==> config.mk <==
export PLATFORM = asap7
export DESIGN_NAME = time_alarm_counter_flat
export DESIGN_NICKNAME = d
export VERILOG_FILES = /design/src/rtl/time_alarm_counter_if.sv /design/src/rtl/time_alarm_counter.sv /design/src/flat_wrapper.sv
export SDC_FILE = /design/constraint.sdc
export NUM_CORES = 1
export LEC_CHECK = 0
export BUFFER_PORTS_ARGS = -buffer_cell BUFx4_ASAP7_75t_R
export CORE_AREA = 1.5 1.5 9.5 9.7
export CORNER = BC
export CTS_CLUSTER_DIAMETER = 50
export DETAILED_ROUTE_END_ITERATION = 12
export DIE_AREA = 0 0 11 11.2
export PLACE_DENSITY = 0.61
export SYNTH_ARGS = -nofsm -noshare
export SYNTH_HDL_FRONTEND = slang
export SYNTH_SLANG_ARGS = --single-unit
==> constraint.sdc <==
# times in ps, capacitances in fF
create_clock -name ck -period 260 [get_ports ck]
set_clock_uncertainty 20 [all_clocks]
set_input_delay 52 -clock ck [delete_from_list [all_inputs] [get_ports ck]]
set_output_delay 52 -clock ck [all_outputs]
set_load 1 [all_outputs]
==> src/rtl/time_alarm_counter_if.sv <==
// rtl/time_alarm_counter_if.sv - pulse inputs and time/alarm outputs of time_alarm_counter
interface time_alarm_counter_if;
   logic       up_clock60;
   logic       up_alarm60;
   logic       up_clock_h;
   logic       up_alarm_h;
   logic       min;
   logic       alarm_en;
   logic       stop;
   logic       snooze;
   logic [5:0] clk_min;
   logic [4:0] clk_hour;
   logic [5:0] alm_min;
   logic [4:0] alm_hour;
   logic       ring;
   logic       snoozing;

   modport master (
      output up_clock60, up_alarm60, up_clock_h, up_alarm_h,
      output min, alarm_en, stop, snooze,
      input  clk_min, clk_hour, alm_min, alm_hour, ring, snoozing
   );

   modport slave (
      input  up_clock60, up_alarm60, up_clock_h, up_alarm_h,
      input  min, alarm_en, stop, snooze,
      output clk_min, clk_hour, alm_min, alm_hour, ring, snoozing
   );
endinterface

==> src/rtl/time_alarm_counter.sv <==
// rtl/time_alarm_counter.sv - clock/alarm minute-hour counters with ring/snooze FSM (option: ALARM_SNOOZE_LIMIT_EN)
module time_alarm_counter #(
   parameter int RING_MIN   = 5,
   parameter int SNOOZE_MIN = 9
) (
   input  logic                 ck,
   input  logic                 reset,
   time_alarm_counter_if.slave  bus
);

   typedef enum logic [1:0] {IDLE, RING, SNOOZE} state_t;

   logic [5:0] clk_min_q, clk_min_d, alm_min_q, alm_min_d;
   logic [4:0] clk_hour_q, clk_hour_d, alm_hour_q, alm_hour_d;
   logic       upd_q, upd_d;
   state_t     state_q, state_d;
   logic [3:0] tick_q, tick_d;
   logic       ring_q, snoozing_q;
   logic       trigger;
   logic       snooze_ok;

   // One minute/hour set: minute wrap carries into the hour, hour sums both increments mod 24
   function automatic logic [10:0] bump(input logic [5:0] m, input logic [4:0] h,
                                        input logic up_m, input logic up_h);
      logic       carry;
      logic [5:0] m_n;
      logic [4:0] h_n;
      carry = up_m && (m == 6'd59);
      if (carry) m_n = 6'd0;
      else       m_n = m + {5'd0, up_m};
      h_n = h + {4'd0, up_h} + {4'd0, carry};
      if (h_n >= 5'd24) h_n = h_n - 5'd24;
      return {h_n, m_n};
   endfunction

   // Next values of both independent time sets and the clock-updated flag
   always_comb begin
      {clk_hour_d, clk_min_d} = bump(clk_min_q, clk_hour_q, bus.up_clock60, bus.up_clock_h);
      {alm_hour_d, alm_min_d} = bump(alm_min_q, alm_hour_q, bus.up_alarm60, bus.up_alarm_h);
      upd_d = bus.up_clock60 | bus.up_clock_h;
   end

   // Match is only looked at the cycle after a clock update, so alarm edits never fire it
   assign trigger = upd_q & bus.alarm_en & (clk_min_q == alm_min_q) & (clk_hour_q == alm_hour_q);

`ifdef ALARM_SNOOZE_LIMIT_EN
   logic [1:0] snz_q, snz_d;
   assign snooze_ok = (snz_q != 2'd3);
`else
   assign snooze_ok = 1'b1;
`endif

   // Ring/snooze next state; tick counter restarts on every state entry
   always_comb begin
      state_d = state_q;
      tick_d  = tick_q;
`ifdef ALARM_SNOOZE_LIMIT_EN
      snz_d   = snz_q;
`endif
      case (state_q)
         IDLE: begin
            if (trigger) begin
               state_d = RING;
               tick_d  = 4'd0;
            end
         end
         RING: begin
            if (!bus.alarm_en || bus.stop) begin
               state_d = IDLE;
               tick_d  = 4'd0;
            end else if (bus.snooze && snooze_ok) begin
               state_d = SNOOZE;
               tick_d  = 4'd0;
`ifdef ALARM_SNOOZE_LIMIT_EN
               snz_d   = snz_q + 2'd1;
`endif
            end else if (bus.min) begin
               if (tick_q == 4'(RING_MIN - 1)) begin
                  state_d = IDLE;
                  tick_d  = 4'd0;
               end else begin
                  tick_d  = tick_q + 4'd1;
               end
            end
         end
         SNOOZE: begin
            if (!bus.alarm_en || bus.stop) begin
               state_d = IDLE;
               tick_d  = 4'd0;
            end else if (bus.min) begin
               if (tick_q == 4'(SNOOZE_MIN - 1)) begin
                  state_d = RING;
                  tick_d  = 4'd0;
               end else begin
                  tick_d  = tick_q + 4'd1;
               end
            end
         end
         default: begin
            state_d = IDLE;
            tick_d  = 4'd0;
         end
      endcase
`ifdef ALARM_SNOOZE_LIMIT_EN
      if (state_d == IDLE && state_q != IDLE) snz_d = 2'd0;
`endif
   end

   // State registers; ring/snoozing are flopped alongside the state they decode
   always_ff @(posedge ck or posedge reset) begin
      if (reset) begin
         clk_min_q  <= 6'd0;
         clk_hour_q <= 5'd0;
         alm_min_q  <= 6'd0;
         alm_hour_q <= 5'd0;
         upd_q      <= 1'b0;
         state_q    <= IDLE;
         tick_q     <= 4'd0;
         ring_q     <= 1'b0;
         snoozing_q <= 1'b0;
`ifdef ALARM_SNOOZE_LIMIT_EN
         snz_q      <= 2'd0;
`endif
      end else begin
         clk_min_q  <= clk_min_d;
         clk_hour_q <= clk_hour_d;
         alm_min_q  <= alm_min_d;
         alm_hour_q <= alm_hour_d;
         upd_q      <= upd_d;
         state_q    <= state_d;
         tick_q     <= tick_d;
         ring_q     <= (state_d == RING);
         snoozing_q <= (state_d == SNOOZE);
`ifdef ALARM_SNOOZE_LIMIT_EN
         snz_q      <= snz_d;
`endif
      end
   end

   assign bus.clk_min  = clk_min_q;
   assign bus.clk_hour = clk_hour_q;
   assign bus.alm_min  = alm_min_q;
   assign bus.alm_hour = alm_hour_q;
   assign bus.ring     = ring_q;
   assign bus.snoozing = snoozing_q;

endmodule

==> src/flat_wrapper.sv <==
// flat-port wrapper written by rule: the top's interface ports become plain ports
module time_alarm_counter_flat 
#(
   parameter int RING_MIN   = 5,
   parameter int SNOOZE_MIN = 9
)
  (ck, reset, bus_up_clock60, bus_up_alarm60, bus_up_clock_h, bus_up_alarm_h, bus_min, bus_alarm_en, bus_stop, bus_snooze, bus_clk_min, bus_clk_hour, bus_alm_min, bus_alm_hour, bus_ring, bus_snoozing);
  time_alarm_counter_if bus_i ();
  input  logic ck;
  input  logic reset;
  input wire logic [$bits(bus_i.up_clock60)-1:0] bus_up_clock60;
  input wire logic [$bits(bus_i.up_alarm60)-1:0] bus_up_alarm60;
  input wire logic [$bits(bus_i.up_clock_h)-1:0] bus_up_clock_h;
  input wire logic [$bits(bus_i.up_alarm_h)-1:0] bus_up_alarm_h;
  input wire logic [$bits(bus_i.min)-1:0] bus_min;
  input wire logic [$bits(bus_i.alarm_en)-1:0] bus_alarm_en;
  input wire logic [$bits(bus_i.stop)-1:0] bus_stop;
  input wire logic [$bits(bus_i.snooze)-1:0] bus_snooze;
  output wire logic [$bits(bus_i.clk_min)-1:0] bus_clk_min;
  output wire logic [$bits(bus_i.clk_hour)-1:0] bus_clk_hour;
  output wire logic [$bits(bus_i.alm_min)-1:0] bus_alm_min;
  output wire logic [$bits(bus_i.alm_hour)-1:0] bus_alm_hour;
  output wire logic [$bits(bus_i.ring)-1:0] bus_ring;
  output wire logic [$bits(bus_i.snoozing)-1:0] bus_snoozing;
  assign bus_i.up_clock60 = bus_up_clock60;
  assign bus_i.up_alarm60 = bus_up_alarm60;
  assign bus_i.up_clock_h = bus_up_clock_h;
  assign bus_i.up_alarm_h = bus_up_alarm_h;
  assign bus_i.min = bus_min;
  assign bus_i.alarm_en = bus_alarm_en;
  assign bus_i.stop = bus_stop;
  assign bus_i.snooze = bus_snooze;
  assign bus_clk_min = bus_i.clk_min;
  assign bus_clk_hour = bus_i.clk_hour;
  assign bus_alm_min = bus_i.alm_min;
  assign bus_alm_hour = bus_i.alm_hour;
  assign bus_ring = bus_i.ring;
  assign bus_snoozing = bus_i.snoozing;
  time_alarm_counter #(.RING_MIN(RING_MIN), .SNOOZE_MIN(SNOOZE_MIN)) u_core (.ck(ck), .reset(reset), .bus(bus_i));
endmodule
==> asap7_excerpts/config.mk <==
# Excerpt of asap7/config.mk
# A value set with ?= is a default, which the design's own settings replace.
export DONT_USE_CELLS          = *x1p*_ASAP7* *xp*_ASAP7*
export DONT_USE_CELLS          += SDF* ICG*
export IO_PLACER_H             ?= M4
export IO_PLACER_V             ?= M5
export MIN_ROUTING_LAYER       ?= M2
export MIN_CLK_ROUTING_LAYER   ?= M4
export MAX_ROUTING_LAYER       ?= M7
==> asap7_excerpts/tech.lef <==
# Excerpt of asap7/lef/asap7_tech_1x_201209.lef
LAYER M2
  TYPE ROUTING ;
  DIRECTION HORIZONTAL ;
  WIDTH 0.018 ;
  PITCH 0.045 0.036 ;
END M2
LAYER M3
  TYPE ROUTING ;
  DIRECTION VERTICAL ;
  PITCH 0.036 ;
  WIDTH 0.018 ;
END M3
LAYER M4
  TYPE ROUTING ;
  DIRECTION HORIZONTAL ;
  PITCH 0.048 ;
  WIDTH 0.024 ;
END M4
LAYER M5
  TYPE ROUTING ;
  DIRECTION VERTICAL ;
  PITCH 0.048 ;
  WIDTH 0.024 ;
END M5
LAYER M6
  TYPE ROUTING ;
  DIRECTION HORIZONTAL ;
  PITCH 0.064 ;
  WIDTH 0.032 ;
END M6
LAYER M7
  TYPE ROUTING ;
  DIRECTION VERTICAL ;
  PITCH 0.064 ;
  WIDTH 0.032 ;
  TYPE ROUTING ;
  DIRECTION VERTICAL ;
END M7
# Excerpt of asap7/lef/asap7sc7p5t_28_R_1x_220121a.lef
SITE asap7sc7p5t
  CLASS CORE ;
  SIZE 0.054 BY 0.270 ;
END asap7sc7p5t
==> asap7_excerpts/setRC.tcl <==
# Excerpt of asap7/setRC.tcl
# kohm/um and fF/um, for estimates until the routed wires are extracted.
set_layer_rc -layer M2 -resistance 4.62311E-02 -capacitance 1.84542E-01
set_layer_rc -layer M3 -resistance 3.63251E-02 -capacitance 1.53955E-01
set_layer_rc -layer M4 -resistance 2.03083E-02 -capacitance 1.89434E-01
set_layer_rc -layer M5 -resistance 1.93005E-02 -capacitance 1.71593E-01
set_layer_rc -layer M6 -resistance 1.18619E-02 -capacitance 1.76146E-01
set_layer_rc -layer M7 -resistance 1.25311E-02 -capacitance 1.47030E-01
set_wire_rc -signal -resistance 3.23151E-02 -capacitance 1.73323E-01
set_wire_rc -clock -resistance 5.13971E-02 -capacitance 1.44549E-01
==> asap7_excerpts/cells.lib <==
/* Excerpt of the cell library that the flow read, with its values unchanged. It holds, for a
   selection of cell families, the type with the most total area after synthesis of the first run.
   It also covers part of the worst setup path after layout of the first run. Some of that path's
   arcs have their delay table, in full. Of an arc's conditions, only those that set its delay on
   the path are kept. Further tables are examples, with their first few index points only. Units and
   nominal conditions, the same in each file, are given once. Other cells, attributes and tables are
   omitted. */
/* asap7/lib/NLDM/asap7sc7p5t_AO_RVT_FF_nldm_211120.lib.gz */
library (asap7sc7p5t_AO_RVT_FF_nldm_211120) {
  delay_model : table_lookup;
  capacitive_load_unit (1,ff);
  leakage_power_unit : "1pW";
  time_unit : "1ps";
  voltage_unit : "1V";
  input_threshold_pct_fall : 50;
  input_threshold_pct_rise : 50;
  nom_temperature : 0;
  nom_voltage : 0.77;
  output_threshold_pct_fall : 50;
  output_threshold_pct_rise : 50;
  slew_lower_threshold_pct_fall : 10;
  slew_lower_threshold_pct_rise : 10;
  slew_upper_threshold_pct_fall : 90;
  slew_upper_threshold_pct_rise : 90;
  operating_conditions (PVT_0P77V_0C) {
    process : 1;
    temperature : 0;
    voltage : 0.77;
  }
  cell (AO21x1_ASAP7_75t_R) {
    area : 0.08748;
    leakage_power () {
      value : 82.0151;
    }
    pin (Y) {
      direction : output;
      function : "(A1 * A2) + (B)";
      max_capacitance : 46.08;
    }
    pin (A1) {
      direction : input;
      capacitance : 0.620008;
      rise_capacitance : 0.620008;
      fall_capacitance : 0.611597;
    }
    pin (A2) {
      direction : input;
      capacitance : 0.634173;
      rise_capacitance : 0.634173;
      fall_capacitance : 0.634001;
    }
    pin (B) {
      direction : input;
      capacitance : 0.634463;
      rise_capacitance : 0.626818;
      fall_capacitance : 0.634463;
    }
  }
}
/* asap7/lib/NLDM/asap7sc7p5t_INVBUF_RVT_FF_nldm_220122.lib.gz */
library (asap7sc7p5t_INVBUF_RVT_FF_nldm_211120) {
  lu_table_template (delay_template_7x7_x1) {
    variable_1 : input_net_transition;
    variable_2 : total_output_net_capacitance;
  }
  cell (INVx1_ASAP7_75t_R) {
    area : 0.04374;
    leakage_power () {
      value : 32.6162;
    }
    pin (Y) {
      direction : output;
      function : "!A";
      max_capacitance : 46.08;
      timing () {
        related_pin : "A";
        timing_sense : negative_unate;
        timing_type : combinational;
        cell_fall (delay_template_7x7_x1) {
          index_1 ("5, 10, 20, 40, 80, 160, 320");
          index_2 ("0.72, 1.44, 2.88, 5.76, 11.52, 23.04, 46.08");
          values ( \
            "4.69356, 6.37879, 9.72935, 16.3992, 29.7051, 56.2699, 109.458", \
            "5.91043, 7.93671, 11.3697, 17.9746, 31.2557, 57.8164, 110.967", \
            "7.4414, 10.1602, 14.3589, 21.2492, 34.4354, 61.0358, 114.182", \
            "9.35102, 13.0167, 18.6943, 27.2499, 40.9069, 67.4718, 120.526", \
            "11.6061, 16.525, 24.021, 35.6269, 53.035, 80.1167, 133.667", \
            "14.0438, 20.6049, 30.6629, 45.8437, 69.4384, 104.651, 159.314", \
            "15.9662, 24.7547, 38.2493, 58.9832, 90.5531, 137.12, 207.424" \
          );
        }
      }
    }
    pin (A) {
      direction : input;
      capacitance : 0.683716;
      rise_capacitance : 0.683678;
      fall_capacitance : 0.683716;
    }
  }
}
/* asap7/lib/NLDM/asap7sc7p5t_SIMPLE_RVT_FF_nldm_211120.lib.gz */
library (asap7sc7p5t_SIMPLE_RVT_FF_nldm_250407) {
  lu_table_template (delay_template_7x7) {
    variable_1 : input_net_transition;
    variable_2 : total_output_net_capacitance;
  }
  cell (AND2x2_ASAP7_75t_R) {
    area : 0.08748;
    cell_leakage_power : 91.3895;
    leakage_power () {
      value : 91.3895;
    }
    pin (Y) {
      direction : output;
      function : "(A * B)";
      max_capacitance : 92.16;
    }
    pin (A) {
      direction : input;
      capacitance : 0.565527;
      rise_capacitance : 0.565527;
      fall_capacitance : 0.554236;
    }
    pin (B) {
      direction : input;
      capacitance : 0.577011;
      rise_capacitance : 0.576139;
      fall_capacitance : 0.577011;
    }
  }
  cell (FAx1_ASAP7_75t_R) {
    area : 0.20412;
    pin (CON) {
      direction : output;
      function : "(!A * !B) + (!A * !CI) + (!B * !CI)";
      max_capacitance : 46.08;
      timing () {
        related_pin : "B";
        timing_sense : negative_unate;
        timing_type : combinational;
        when : "(!A * CI)";
        cell_rise (delay_template_7x7) {
          index_1 ("5, 10, 20, 40, 80, 160, 320");
          index_2 ("0.72, 1.44, 2.88, 5.76, 11.52, 23.04, 46.08");
          values ( \
            "14.9759, 18.8182, 26.2972, 41.0202, 70.279, 128.663, 245.347", \
            "16.3148, 20.2073, 27.7432, 42.5337, 71.8352, 130.242, 246.927", \
            "19.2649, 23.1567, 30.7468, 45.6211, 74.9843, 133.427, 250.156", \
            "24.4961, 29.095, 36.9912, 51.918, 81.3386, 139.82, 256.619", \
            "31.6941, 37.6216, 47.7828, 64.6741, 94.174, 152.795, 269.568", \
            "41.9526, 49.5705, 62.6041, 84.5851, 119.745, 178.89, 295.66", \
            "57.4258, 66.7997, 83.5005, 111.883, 157.553, 229.452, 348.176" \
          );
        }
      }
    }
    pin (SN) {
      direction : output;
      function : "(A * B * !CI) + (A * !B * CI) + (!A * B * CI) + (!A * !B * !CI)";
      max_capacitance : 46.08;
    }
    pin (A) {
      direction : input;
      capacitance : 2.04328;
      rise_capacitance : 2.04328;
      fall_capacitance : 2.0414;
    }
    pin (B) {
      direction : input;
      capacitance : 2.24198;
      rise_capacitance : 2.23871;
      fall_capacitance : 2.24198;
    }
    pin (CI) {
      direction : input;
      capacitance : 1.65129;
      rise_capacitance : 1.64904;
      fall_capacitance : 1.65129;
    }
  }
  cell (XNOR2x2_ASAP7_75t_R) {
    area : 0.16038;
    cell_leakage_power : 154.365;
    leakage_power () {
      value : 154.365;
    }
    pin (Y) {
      direction : output;
      function : "(A * B) + (!A * !B)";
      max_capacitance : 92.16;
    }
    pin (A) {
      direction : input;
      capacitance : 1.08224;
      rise_capacitance : 1.07583;
      fall_capacitance : 1.08224;
    }
    pin (B) {
      direction : input;
      capacitance : 1.01434;
      rise_capacitance : 1.01434;
      fall_capacitance : 0.918217;
    }
  }
}
/* asap7/lib/NLDM/asap7sc7p5t_SEQ_RVT_FF_nldm_220123.lib */
library (asap7sc7p5t_SEQ_RVT_FF_nldm_220123) {
  lu_table_template (delay_template_7x7) {
    variable_1 : input_net_transition;
    variable_2 : total_output_net_capacitance;
  }
  power_lut_template (passive_power_template_7x1) {
    variable_1 : input_transition_time;
  }
  cell (DFFASRHQNx1_ASAP7_75t_R) {
    area : 0.37908;
    leakage_power () {
      value : 190.671;
    }
    pin (QN) {
      direction : output;
      function : "IQN";
      max_capacitance : 46.08;
      timing () {
        related_pin : "CLK";
        timing_sense : non_unate;
        timing_type : rising_edge;
        cell_fall (delay_template_7x7) {
          index_1 ("5, 10, 20, 40, 80, 160, 320");
          index_2 ("0.72, 1.44, 2.88, 5.76, 11.52, 23.04, 46.08");
          values ( \
            "36.5224, 40.4407, 46.7566, 56.3899, 71.9257, 99.6584, 153.253", \
            "38.0546, 41.9779, 48.2945, 57.9249, 73.4601, 101.169, 154.744", \
            "40.8568, 44.7739, 51.0991, 60.73, 76.2625, 103.966, 157.508", \
            "45.0069, 48.9207, 55.2367, 64.8754, 80.4174, 108.155, 161.747", \
            "50.5199, 54.4289, 60.7485, 70.3828, 85.9414, 113.695, 167.257", \
            "57.7569, 61.6462, 67.9493, 77.5765, 93.1119, 120.851, 174.49", \
            "66.8251, 70.6945, 76.9778, 86.5942, 102.135, 129.85, 183.41" \
          );
        }
      }
    }
    pin (CLK) {
      direction : input;
      capacitance : 0.503152;
      rise_capacitance : 0.503152;
      fall_capacitance : 0.502958;
      internal_power () {
        when : "(!D * !RESETN * !SETN * !QN)";
        rise_power (passive_power_template_7x1) {
          index_1 ("5, 10");
          values ( \
            "0.3345, 0.32966" \
          );
        }
      }
    }
    pin (D) {
      direction : input;
      capacitance : 0.623429;
      rise_capacitance : 0.623429;
      fall_capacitance : 0.620511;
    }
    pin (RESETN) {
      direction : input;
      capacitance : 0.802909;
      rise_capacitance : 0.802909;
      fall_capacitance : 0.800303;
    }
    pin (SETN) {
      direction : input;
      capacitance : 1.16446;
      rise_capacitance : 1.16211;
      fall_capacitance : 1.16446;
    }
    ff (IQN,IQNN) {
      clear : "!SETN";
      clocked_on : "CLK";
      next_state : "!D";
      preset : "!RESETN";
    }
  }
}
Yosys cells after proc, flatten, opt, wreduce, memory -nomap -nowiden
Index checks and enable logic that the tools add are counted.
{"block": "totals", "regBits": 31, "in_bits": 10, "output_inout_bits": 24}
{"block": "op_classes", "reduce_logical": 6, "add_sub_neg": 9, "n_mux": 22, "bitwise_logic": 4, "n_lt_le_gt_ge": 2, "eq_ne": 13}
{"cell": "$mux 4", "n": 8}
{"cell": "$add 5x1->5", "n": 4}
{"cell": "$mux 2", "n": 8}
{"cell": "$add 6x1->6", "n": 2}
{"cell": "$eq 6x6->1 const B", "n": 2}
{"cell": "$mux 6", "n": 2}
{"cell": "$pmux 4 s3", "n": 1}
{"cell": "$ge 5x5->1 const B", "n": 2}
{"cell": "$mux 5", "n": 2}
{"cell": "$sub 5x5->5 const B", "n": 2}
{"cell": "$eq 6x6->1", "n": 1}
{"cell": "$pmux 2 s3", "n": 1}
{"cell": "$eq 5x5->1", "n": 1}
{"cell": "$add 4x1->4 const B", "n": 1}
{"cell": "$eq 2x1->1 const B", "n": 2}
{"cell": "$eq 2x2->1 const B", "n": 2}
{"cell": "$eq 4x3->1 const B", "n": 1}
{"cell": "$eq 4x4->1 const B", "n": 1}
{"cell": "$ne 4x3->1 const B", "n": 1}
{"cell": "$and 1x1->1", "n": 3}
{"cell": "$ne 3x2->1 const B", "n": 1}
{"cell": "$reduce_and 3->1", "n": 1}
{"cell": "$logic_and 1x1->1", "n": 2}
{"cell": "$logic_not 2->1", "n": 1}
{"cell": "other kinds (4)", "n": 4}

Logic depth before layout (Yosys ltp)
Gate-level depths: netlist of the first run.
{"block": "logic_depth", "depth_word": 7, "depth_mapped": 9}

Worst setup path after synthesis of the first run
No wires, ideal clock.
{"block": "synth_path", "kind": "input -> register", "startpoint": "input bus_up_clock60", "endpoint": "register u_core.clk_hour_q[3] (netlist: u_core.bus.clk_hour[3])", "setup_slack_ps": -5.8, "stages": 9, "arrival_ps": 231.2, "path_buffers": 0, "required_ps": 225.3, "cell_sequence": "INVx1 -> OR3x1 -> OR2x2 -> OR4x2 -> FAx1 -> AND2x2 -> NAND2x1 -> XNOR2x2 -> AND2x2"}
{"block": "synth_between", "elab_chain_cells": 4}
{"element": "start, declared", "line": "flat_wrapper.sv:11", "rtl": "input wire logic [$bits(bus_i.up_clock60)-1:0] bus_up_clock60;"}
{"element": "$logic_and 1x1->1 (*)", "line": "time_alarm_counter.sv:28", "rtl": "carry = up_m && (m == 6'd59);"}
{"element": "$add 5x1->5 (*)", "line": "time_alarm_counter.sv:31", "rtl": "h_n = h + {4'd0, up_h} + {4'd0, carry};"}
{"element": "$sub 5x5->5 or $ge 5x5->1 (tied branches)", "line": "time_alarm_counter.sv:32", "rtl": "if (h_n >= 5'd24) h_n = h_n - 5'd24;"}
{"element": "$mux 5 (*)", "line": "time_alarm_counter.sv:32"}
{"element": "net u_core.clk_hour_d[3]", "line": "time_alarm_counter.sv:14", "rtl": "logic [4:0] clk_hour_q, clk_hour_d, alm_hour_q, alm_hour_d;"}
{"element": "end signal, assigned", "line": "time_alarm_counter.sv:126", "rtl": "clk_hour_q <= clk_hour_d;"}
{"element": "end, declared", "line": "time_alarm_counter.sv:14"}
The timed path passes the listed nets; every way through them passes the cells marked *.
A chain may end at the register's enable or synchronous reset.

Worst setup path after layout of the first run
{"block": "layout_path", "startpoint": "register u_core.alm_min_q[1] (netlist: u_core.bus.alm_min[1])", "endpoint": "register u_core.alm_hour_q[4] (netlist: u_core.bus.alm_hour[4])"}
{"block": "layout_between", "elab_chain_cells": 5}
{"element": "start, declared", "line": "time_alarm_counter.sv:13", "rtl": "logic [5:0] clk_min_q, clk_min_d, alm_min_q, alm_min_d;"}
{"element": "start signal, assigned", "line": "time_alarm_counter.sv:127", "rtl": "alm_min_q <= alm_min_d;"}
{"element": "$eq 6x6->1 (*)", "line": "time_alarm_counter.sv:28"}
{"element": "$logic_and 1x1->1 (*)", "line": "time_alarm_counter.sv:28"}
{"element": "$add 5x1->5 (*)", "line": "time_alarm_counter.sv:31"}
{"element": "$sub 5x5->5 or $ge 5x5->1 (tied branches)", "line": "time_alarm_counter.sv:32"}
{"element": "$mux 5 (*)", "line": "time_alarm_counter.sv:32"}
{"element": "net u_core.alm_hour_d[4]", "line": "time_alarm_counter.sv:14"}
{"element": "end signal, assigned", "line": "time_alarm_counter.sv:128", "rtl": "alm_hour_q <= alm_hour_d;"}
{"element": "end, declared", "line": "time_alarm_counter.sv:14"}
Marks and branches as above.

Use of the excerpt's cells after synthesis of the first run
{"cell_type": "DFFASRHQNx1", "n": 29, "area_um2": 10.993}
{"cell_type": "XNOR2x2", "n": 17, "area_um2": 2.726}
{"cell_type": "INVx1", "n": 32, "area_um2": 1.400}
{"cell_type": "AND2x2", "n": 11, "area_um2": 0.962}
{"cell_type": "AO21x1", "n": 11, "area_um2": 0.962}
{"cell_type": "FAx1", "n": 2, "area_um2": 0.408}
{"cell_type": "other types (25)", "n": 71, "area_um2": 7.159}
{"cell_type": "all cells", "n": 173, "area_um2": 24.611}

Worst setup path after layout of the first run, arc by arc
Loads are pin plus wire capacitance. Wire resistance can move a delay away from a plain table lookup.
{"block": "layout_path_start", "kind": "register -> register", "launch_clock_arrival_ps": 35.6}
{"cell_type": "DFFASRHQNx1", "arc": "CLK to QN", "edges": "rise to fall", "input_wire_delay_ps": 0.0, "input_transition_ps": 19.6, "fanout": 3, "load_cap_fF": 2.62, "cell_delay_ps": 49.7}
{"cell_type": "OR3x1", "arc": "B to Y", "edges": "fall to fall", "input_wire_delay_ps": 0.1, "input_transition_ps": 25.9, "fanout": 2, "load_cap_fF": 1.46, "cell_delay_ps": 26.1}
{"cell_type": "OR2x2", "arc": "B to Y", "edges": "fall to fall", "input_wire_delay_ps": 0.1, "input_transition_ps": 12.6, "fanout": 2, "load_cap_fF": 1.44, "cell_delay_ps": 18.5}
{"cell_type": "OR3x1", "arc": "C to Y", "edges": "fall to fall", "input_wire_delay_ps": 0.1, "input_transition_ps": 8.5, "fanout": 1, "load_cap_fF": 2.35, "cell_delay_ps": 25.5}
{"cell_type": "FAx1", "arc": "B to CON", "edges": "fall to rise", "input_wire_delay_ps": 0.1, "input_transition_ps": 17.1, "fanout": 2, "load_cap_fF": 1.75, "cell_delay_ps": 23.9}
{"cell_type": "INVx1", "arc": "A to Y", "edges": "rise to fall", "input_wire_delay_ps": 0.2, "input_transition_ps": 38.1, "fanout": 1, "load_cap_fF": 0.67, "cell_delay_ps": 8.9}
{"cell_type": "OR3x1", "arc": "A to Y", "edges": "fall to fall", "input_wire_delay_ps": 0.0, "input_transition_ps": 11.1, "fanout": 3, "load_cap_fF": 2.52, "cell_delay_ps": 25.2}
{"cell_type": "BUFx3", "arc": "A to Y", "edges": "fall to fall", "input_wire_delay_ps": 0.3, "input_transition_ps": 18.3, "fanout": 2, "load_cap_fF": 1.86, "cell_delay_ps": 16.8}
{"cell_type": "NOR2x1", "arc": "B to Y", "edges": "fall to rise", "input_wire_delay_ps": 0.1, "input_transition_ps": 6.8, "fanout": 1, "load_cap_fF": 0.68, "cell_delay_ps": 6.4}
{"cell_type": "AO21x1", "arc": "A2 to Y", "edges": "rise to rise", "input_wire_delay_ps": 0.0, "input_transition_ps": 11.5, "fanout": 1, "load_cap_fF": 0.68, "cell_delay_ps": 14.0}
{"block": "layout_path_end", "arrival_ps": 251.7, "required_ps": 262.9, "setup_slack_ps": 11.2}

==> results_dict.tcl, run 1 <==
set metrics [dict create \
    vias 1812 \
    internal-power_w 0.000652 \
    ff2ff_setup_slack_ps 11 \
    start_util_pct 39.6 \
    post_cts_resized 0 \
    dpl_worst_slack_ps -10.4 \
    hold_ws_ps 14.9 \
    synthesis.area_um2 24.6 \
    slew_headroom_pct 77.9 \
    rows 29 \
    tightestPinTransition_ps 70.8 \
    grt_usage_pct 4.98 \
    die-area_um2 123 \
    grt_start_max_net_pins 30 \
    critical_path.most_common_cell "OR3x1" \
    yosysSeqAreaShare_pct 44.7 \
    swShare_pct 35.5 \
    n_antenna_cell 0 \
    htreeDepth 2 \
    seqPwrFrac_pct 34.0 \
    wl_per_cell_um 1.52 \
    first_pass_iters 2 \
    end_kind "register" \
    postRouteAntennaNets 0 \
    overflow 0 \
    setup_slack_ps 11.2 \
    totalWireLength_um 484 \
    insertion_delay_ps 36 \
    layout_commonest_cell "BUFx4" \
    drt-initial-drc-count 37 \
    layout-drive-gt1-share_pct 42.7 \
    path_cells "OR3x1 > OR2x2 > OR3x1 > FAx1 > INVx1 > OR3x1 > BUFx3 > NOR2x1 > AO21x1" \
    power_w 0.00101 \
    hold_class "in -> reg" \
    nets 271 \
    netSwitchingPower_w 0.000358 \
    fmax_mhz 4020 \
    p_comb_share_pct 56.5 \
    final_cell_mix "BUFx4 (33), INVx1 (31), DFFASRHQNx1 (29), TIEHIx1 (29), BUFx3 (19)" \
    drc_errors 0 \
    crit_buf_inv 2 \
    worstPathArrival_ps 252 \
    synthCells 173 \
    syn_avg_cell_area_um2 0.142 \
    power.leakage_nw 18.0 \
    dpl.hpwl_um 394 \
    core_um2 62.2 \
    status "finished clean" \
    vias_per_cell 5.70 \
    cp_top_family "simple AND/OR/NAND/NOR gates" \
    gp_congestion 0.514 \
    die_h_um 11.2 \
    slowest_delay_ps 50 \
    slew_violations 0 \
    timing.final.crit_period_ps 249 \
    crit_fanout 3 \
    final_hold_viol_count 0 \
    synth_warnings 1 \
    postCtsSetupBuffers 0 \
    cts_tree "done" \
    pin_count 34 \
    ys_seq_elements 29 \
    setup_viol 0 \
    grt_pass1_vias 1673 \
    synthDistinctLibCells 31 \
    port_buffers 33 \
    cts-hold-fix-buffers 0 \
    pwr-share-clk_pct 9.4 \
    clock_path_buffers 2 \
    syn_to_final_growth_pct 34.6 \
    path_clk_slew_ps 20 \
    fin_crit_sh_pct 95.7 \
    cp-start-kind "register" \
    crit_type "reg -> reg" \
    vdd_drop_max_v 0.00446 \
    maxCapViolCount 0 \
    cts_buffers 5 \
    required_ps 263 \
    fp.dieW_um 11 \
    clock-root-buffer "BUFx2" \
    slowest_stage "DFFASRHQNx1" \
    cts.sinks 29 \
    grt_pass1_wl_um 788 \
    p_per_area_nw_per_um2 30500 \
    rsz0062_at_grt "false" \
]
sequential cells by signal (all words and copies together) (netlist names):
name	cells
u_core.bus.alm_hour	5
u_core.upd_q	1
u_core.bus.clk_min	6
u_core.bus.ring	1
u_core.tick_q	4
u_core.bus.clk_hour	5
u_core.bus.alm_min	6
u_core.bus.snoozing	1
layer usage:
metal	up-vias	share of wire, %	wire (um)	global-route usage [%]
M4	22	7.0	34	2.13
M3	73	49	239	9.97
M2	1011	41	197	10.7
M1	706	-	-	-
M6	0	0	0	0
M5	0	2.7	13	1.46
M7	-	0	0	0
cell usage after synthesis, drive strengths merged:
library cell,count,area share [%]
OAI21,3,1.4
OR2,4,1.4
OA211,2,0.95
NOR2,2,0.71
INV,38,7.5
FA,2,1.7
AO21,14,5.2
OAI22,1,0.59
NAND2,8,2.8
DFFASRHQN,29,45
OR4,4,1.8
XNOR2,17,11
AND3,6,2.1
OA21,2,0.83
AOI22,3,1.8
AOI21,3,1.4
BUF,1,0.36
AND4,7,2.9
TIEHI,1,0.18
AND2,11,3.9
AO31,1,0.95
AO32,1,0.47
OA222,1,0.71
AND5,1,0.47
OR3,9,3.2
OR5,2,0.95
area by class of cell:
cell class,instances,area [um^2]
sequential,29,11.0
tap,58,1.69
timing repair buffer,52,5.03
tie,29,1.27
clock buffer,8,0.583
multi-input combinational,104,11.7
inverter,38,1.90
fill,337,29.0
stage by stage:
step	setup TNS (ps)	area (um^2)	util [%]	std cells
3_5_place_dp	-30.7	32.5	52.4	310
6_report	0	33.1	53.3	318
5_1_grt	0	33.1	53.3	318
3_3_place_gp	-25.7	32.5	52.4	310
4_1_cts	0	33.1	53.3	318
2_1_floorplan	-5.28	25.9	-	201
worst register-to-register path, stage by stage, from the launching register on:
cell	delay [ps]
DFFASRHQNx1	50
OR3x1	26
OR2x2	19
OR3x1	26
FAx1	24
INVx1	9
OR3x1	25
BUFx3	17
NOR2x1	6
AO21x1	14
final timing paths:
check                           depth (start not counted)                               end                            start
worst max-delay path                                    9  u_core.bus.alm_hour[4]$_DFF_PP0_  u_core.bus.alm_min[1]$_DFF_PP0_
worst min-delay path                                    2            u_core.upd_q$_DFF_PP0_                   bus_up_clock_h
worst max register to register                          9  u_core.bus.alm_hour[4]$_DFF_PP0_  u_core.bus.alm_min[1]$_DFF_PP0_
worst min register to register                          1      u_core.tick_q[2]$_DFFE_PP0P_     u_core.tick_q[2]$_DFFE_PP0P_
min in group asynchronous                               3      u_core.tick_q[2]$_DFFE_PP0P_                            reset
max in group asynchronous                               3  u_core.bus.clk_hour[2]$_DFF_PP0_                            reset
logic make-up (layout without fill, tap and decap cells):
| logic type | after synthesis | in the layout | share of synthesized area [%] |
|---|---|---|---|
| AOI/OAI and AO/OA | 31 | 31 | 14.3 |
| adders and majority gates | 2 | 2 | 1.66 |
| buffers and inverters | 39 | 98 | 7.82 |
| DFF | 29 | 29 | 44.7 |
| other | 1 | 29 | 0.178 |
| xor gates and xnor gates | 17 | 17 | 11.1 |
| and+or+nand+nor | 54 | 54 | 20.3 |
power by group through the flow:
stage	Combinational (W)	Clock (W)	Sequential [W]
3_3_place_gp	0.000575	0	0.000348
4_1_cts	0.000578	0.0000970	0.000344
6_report	0.000571	0.0000952	0.000344
3_5_place_dp	0.000576	0	0.000349
2_1_floorplan	0.000361	0	0.000354
5_1_grt	0.000599	0.000102	0.000350
Power figures use the tool's default switching activity.
==> inputs of run 2 (changes only) <==
CORE_AREA = 1.5 1.5 8.6 8.8   (was 1.5 1.5 9.5 9.7)
DIE_AREA = 0 0 10.1 10.3   (was 0 0 11 11.2)
PLACE_DENSITY = 0.74   (was 0.61)
==> results_dict.tcl, run 2 (synthesized netlist as in run 1, its figures left out) <==
set metrics [dict create \
    setup_slack_ps 13.6 \
    power.leakage_nw 18.2 \
    port_buffers 33 \
    nets 273 \
    vias_per_cell 5.77 \
    slew_violations 0 \
    final_hold_viol_count 0 \
    final_cell_mix "BUFx4 (33), INVx1 (31), DFFASRHQNx1 (29), TIEHIx1 (29), BUFx3 (21)" \
    tns_ps 0 \
    p_per_area_nw_per_um2 30800 \
    dpl_worst_slack_ps -11.2 \
    layout-drive-gt1-share_pct 43.1 \
    slew_headroom_pct 80.0 \
    whs_path_depth 2 \
    htreeDepth 2 \
    n_antenna_cell 0 \
    hold_class "in -> reg" \
    drc_errors 0 \
    setup_viol 0 \
    insertion_delay_ps 36 \
    syn_to_final_growth_pct 34.6 \
    crit_type "reg -> reg" \
    die_h_um 10.3 \
    clock_path_buffers 2 \
    core_um2 49.7 \
    overflow 0 \
    first_pass_iters 2 \
    wl_per_cell_um 1.52 \
    cts.sinks 29 \
    cts-hold-fix-buffers 0 \
    cts_buffers 5 \
    postCtsSetupBuffers 0 \
    clock-root-buffer "BUFx2" \
    required_ps 263 \
    cts_tree "done" \
    timing.final.crit_period_ps 246 \
    drt-initial-drc-count 22 \
    dpl.hpwl_um 391 \
    path_clk_slew_ps 20 \
    worstPathArrival_ps 249 \
    crit_fanout 3 \
    rsz0062_at_grt "false" \
    fmax_mhz 4060 \
    post_cts_resized 0 \
    pin_count 34 \
    postRouteAntennaNets 0 \
    tightestPinTransition_ps 63.9 \
    start_util_pct 49.6 \
    end_kind "register" \
    vdd_drop_max_v 0.00462 \
    die-area_um2 104 \
    vias 1813 \
    totalWireLength_um 476 \
    reg2reg_depth 8 \
    fp.dieW_um 10.1 \
    grt_usage_pct 5.90 \
    cp-start-kind "register" \
    layout_commonest_cell "BUFx4" \
    gp_congestion 0.539 \
    grt_pass1_wl_um 790 \
    rows 26 \
    fin_crit_sh_pct 94.8 \
    grt_start_max_net_pins 30 \
    maxCapViolCount 0 \
    status "finished clean" \
    grt_pass1_vias 1733 \
]
-- run 2: through the flow --
stage	std cells	power, W	utilization, %	hold slack, ps	cell area [um^2]
6_report	314	0.00102	66.7	14.2	33.1
5_1_grt	314	0.00106	66.7	11.9	33.1
4_1_cts	314	0.00103	66.7	13.3	33.1
3_5_place_dp	306	0.000933	65.5	28.9	32.5
3_3_place_gp	306	0.000928	65.5	28.1	32.5
2_1_floorplan	201	0.000714	-	25.2	25.9
-- run 2: metal layers --
| metal | wire [um] | track usage [%] | vias up |
|---|---|---|---|
| M1 | - | - | 710 |
| M2 | 174 | 12.1 | 967 |
| M3 | 238 | 11.7 | 115 |
| M4 | 44 | 2.49 | 21 |
| M5 | 19 | 2.55 | 0 |
| M6 | 0 | 0 | 0 |
| M7 | 0 | 0 | - |
-- run 2: final timing paths --
check | from | to | slack [ps]
max | u_core.bus.clk_min[1]$_DFF_PP0_ | u_core.bus.clk_hour[3]$_DFF_PP0_ | 14
max reg2reg | u_core.bus.clk_min[1]$_DFF_PP0_ | u_core.bus.clk_hour[3]$_DFF_PP0_ | 14
min in group asynchronous | reset | u_core.tick_q[0]$_DFFE_PP0P_ | 23
min | bus_up_clock_h | u_core.upd_q$_DFF_PP0_ | 14
min reg2reg | u_core.tick_q[2]$_DFFE_PP0P_ | u_core.tick_q[2]$_DFFE_PP0P_ | 30
max in group asynchronous | reset | u_core.bus.clk_hour[3]$_DFF_PP0_ | 181
-- run 2: where the power goes --
group | leakage, nW | internal, W | total [W] | switching [W]
clock | 0.348 | 0.0000404 | 0.0000952 | 0.0000547
sequential | 3.33 | 0.000260 | 0.000341 | 0.0000812
combinational | 14.5 | 0.000359 | 0.000584 | 0.000225
total | 18.2 | 0.000659 | 0.00102 | 0.000361
-- run 2: layout make-up --
type                    count  area [um^2]
fillers                   305         16.5
multi-input cells         104         11.7
flip-flops and latches     29         11.0
repair buffers             54         5.21
inverters                  38         1.90
well taps                  52         1.52
tie cells                  29         1.27
clock buffers               8        0.583
-- run 2: critical path, stage by stage, from the launching register on --
cell and delay, ps:
DFFASRHQNx1 46, OR3x2 27, OR2x2 18, OR4x2 34
FAx1 22, AND2x2 22, NAND2x1 9, XNOR2x2 21
AND2x2 14
==> inputs of run 3 (changes only) <==
CORE_AREA = 1.5 1.5 11.6 11.8   (was 1.5 1.5 8.6 8.8)
DIE_AREA = 0 0 13.1 13.3   (was 0 0 10.1 10.3)
PLACE_DENSITY = 0.42   (was 0.74)
==> results_dict.tcl, run 3 (synthesized netlist as in run 1, its figures left out) <==
set metrics [dict create \
    path_cells "OR3x1 > OR2x2 > OR3x1 > FAx1 > INVx1 > OR3x1 > BUFx3 > NOR2x1 > AO21x1" \
    gp_congestion 0.494 \
    first_pass_iters 3 \
    fin_area_um2 33.8 \
    required_ps 264 \
    clock_path_buffers 2 \
    overflow 0 \
    p_per_area_nw_per_um2 30200 \
    grt_start_max_net_pins 30 \
    hold_class "in -> reg" \
    post_cts_resized 0 \
    fin_crit_sh_pct 95.3 \
    wl_per_cell_um 1.60 \
    drt-initial-drc-count 46 \
    insertion_delay_ps 37 \
    layout-drive-gt1-share_pct 43.1 \
    cp_top_family "simple AND/OR/NAND/NOR gates" \
    rsz0062_at_grt "false" \
    cts-hold-fix-buffers 0 \
    final_cell_mix "BUFx4 (33), INVx1 (31), DFFASRHQNx1 (29), TIEHIx1 (29), BUFx3 (21)" \
    tightestPinTransition_ps 71.1 \
    num-fill-cells 535 \
    die_h_um 13.3 \
    crit_buf_inv 2 \
    dpl_worst_slack_ps -12.2 \
    layout.cells.non_filler 336 \
    cp-start-kind "register" \
    totalWireLength_um 538 \
    worstPathArrival_ps 251 \
    syn_to_final_growth_pct 37.2 \
    power.leakage_nw 18.2 \
    cts_buffers 5 \
    vias 1818 \
    dpl.hpwl_um 431 \
    postCtsSetupBuffers 0 \
    postRouteAntennaNets 0 \
    setup_viol 0 \
    status "finished clean" \
    vdd_drop_max_v 0.00359 \
    nets 273 \
    crit_fanout 3 \
    grt_pass1_vias 1853 \
    vias_per_cell 5.41 \
    slew_headroom_pct 77.8 \
    setup_slack_ps 12.3 \
    core_um2 100 \
    timing.final.crit_period_ps 248 \
    rows 37 \
    cts_tree "done" \
    maxCapViolCount 0 \
    slew_violations 0 \
    n_antenna_cell 0 \
    fmax_mhz 4040 \
    fp.dieW_um 13.1 \
    final_hold_viol_count 0 \
    htreeDepth 2 \
    layout_commonest_cell "BUFx4" \
    hold_ws_ps 11.9 \
    slowest_delay_ps 50 \
    drc_errors 0 \
    power_w 0.00102 \
    clock-root-buffer "BUFx2" \
    crit_type "reg -> reg" \
    critical_path.most_common_cell "OR3x1" \
    die-area_um2 174 \
    start_util_pct 24.5 \
    placed_area_um2 33.2 \
    end_kind "register" \
    grt_usage_pct 4.03 \
    dp.cells 328 \
    port_buffers 33 \
    grt_pass1_wl_um 889 \
    path_clk_slew_ps 22 \
    slowest_stage "DFFASRHQNx1" \
    pin_count 34 \
    cts.sinks 29 \
]
run 3: stage by stage:
step | util [%] | TNS [ps]
detailed placement | 33.1 | -37.9
floorplan | - | -5.28
finish | 33.7 | 0
CTS | 33.7 | 0
global route | 33.7 | 0
global placement | 33.1 | -31.3
run 3: power by group:
part / switching [W] / internal, W / total (W)
sequential: 0.0000783 / 0.000260 / 0.000338
combinational: 0.000227 / 0.000357 / 0.000584
clock: 0.0000581 / 0.0000404 / 0.0000985
run 3: worst paths after layout:
kind,startpoint,endpoint,slack [ps],cells after the start
setup / recovery,u_core.bus.alm_min[1]$_DFF_PP0_,u_core.bus.alm_hour[4]$_DFF_PP0_,12,9
hold reg to reg,u_core.tick_q[2]$_DFFE_PP0P_,u_core.tick_q[2]$_DFFE_PP0P_,28,1
hold / removal,bus_up_clock_h,u_core.upd_q$_DFF_PP0_,12,2
setup reg to reg,u_core.bus.alm_min[1]$_DFF_PP0_,u_core.bus.alm_hour[4]$_DFF_PP0_,12,9
max in group asynchronous,reset,u_core.bus.clk_hour[0]$_DFF_PP0_,179,3
min in group asynchronous,reset,u_core.bus.alm_min[5]$_DFF_PP0_,23,3
run 3: area by class of cell:
class                           count  area [um^2]  area share [%]
Inverter                           38         1.90            5.61
Multi-Input combinational cell    104         11.7            34.5
Sequential cell                    29         11.0            32.6
Clock buffer                        8        0.583            1.73
Tap cell                           74         2.16            6.39
Tie cell                           29         1.27            3.76
Timing Repair Buffer               54         5.21            15.4
run 3: layer usage:
layer	vias to the layer above	GRT usage [%]	wire length, um	part of all wire (%)
M6	0	0	0	0
M5	0	1.41	20	3.7
M3	59	7.87	259	48
M7	-	0	0	0
M4	23	1.77	31	5.8
M1	710	-	-	-
M2	1026	8.69	227	42
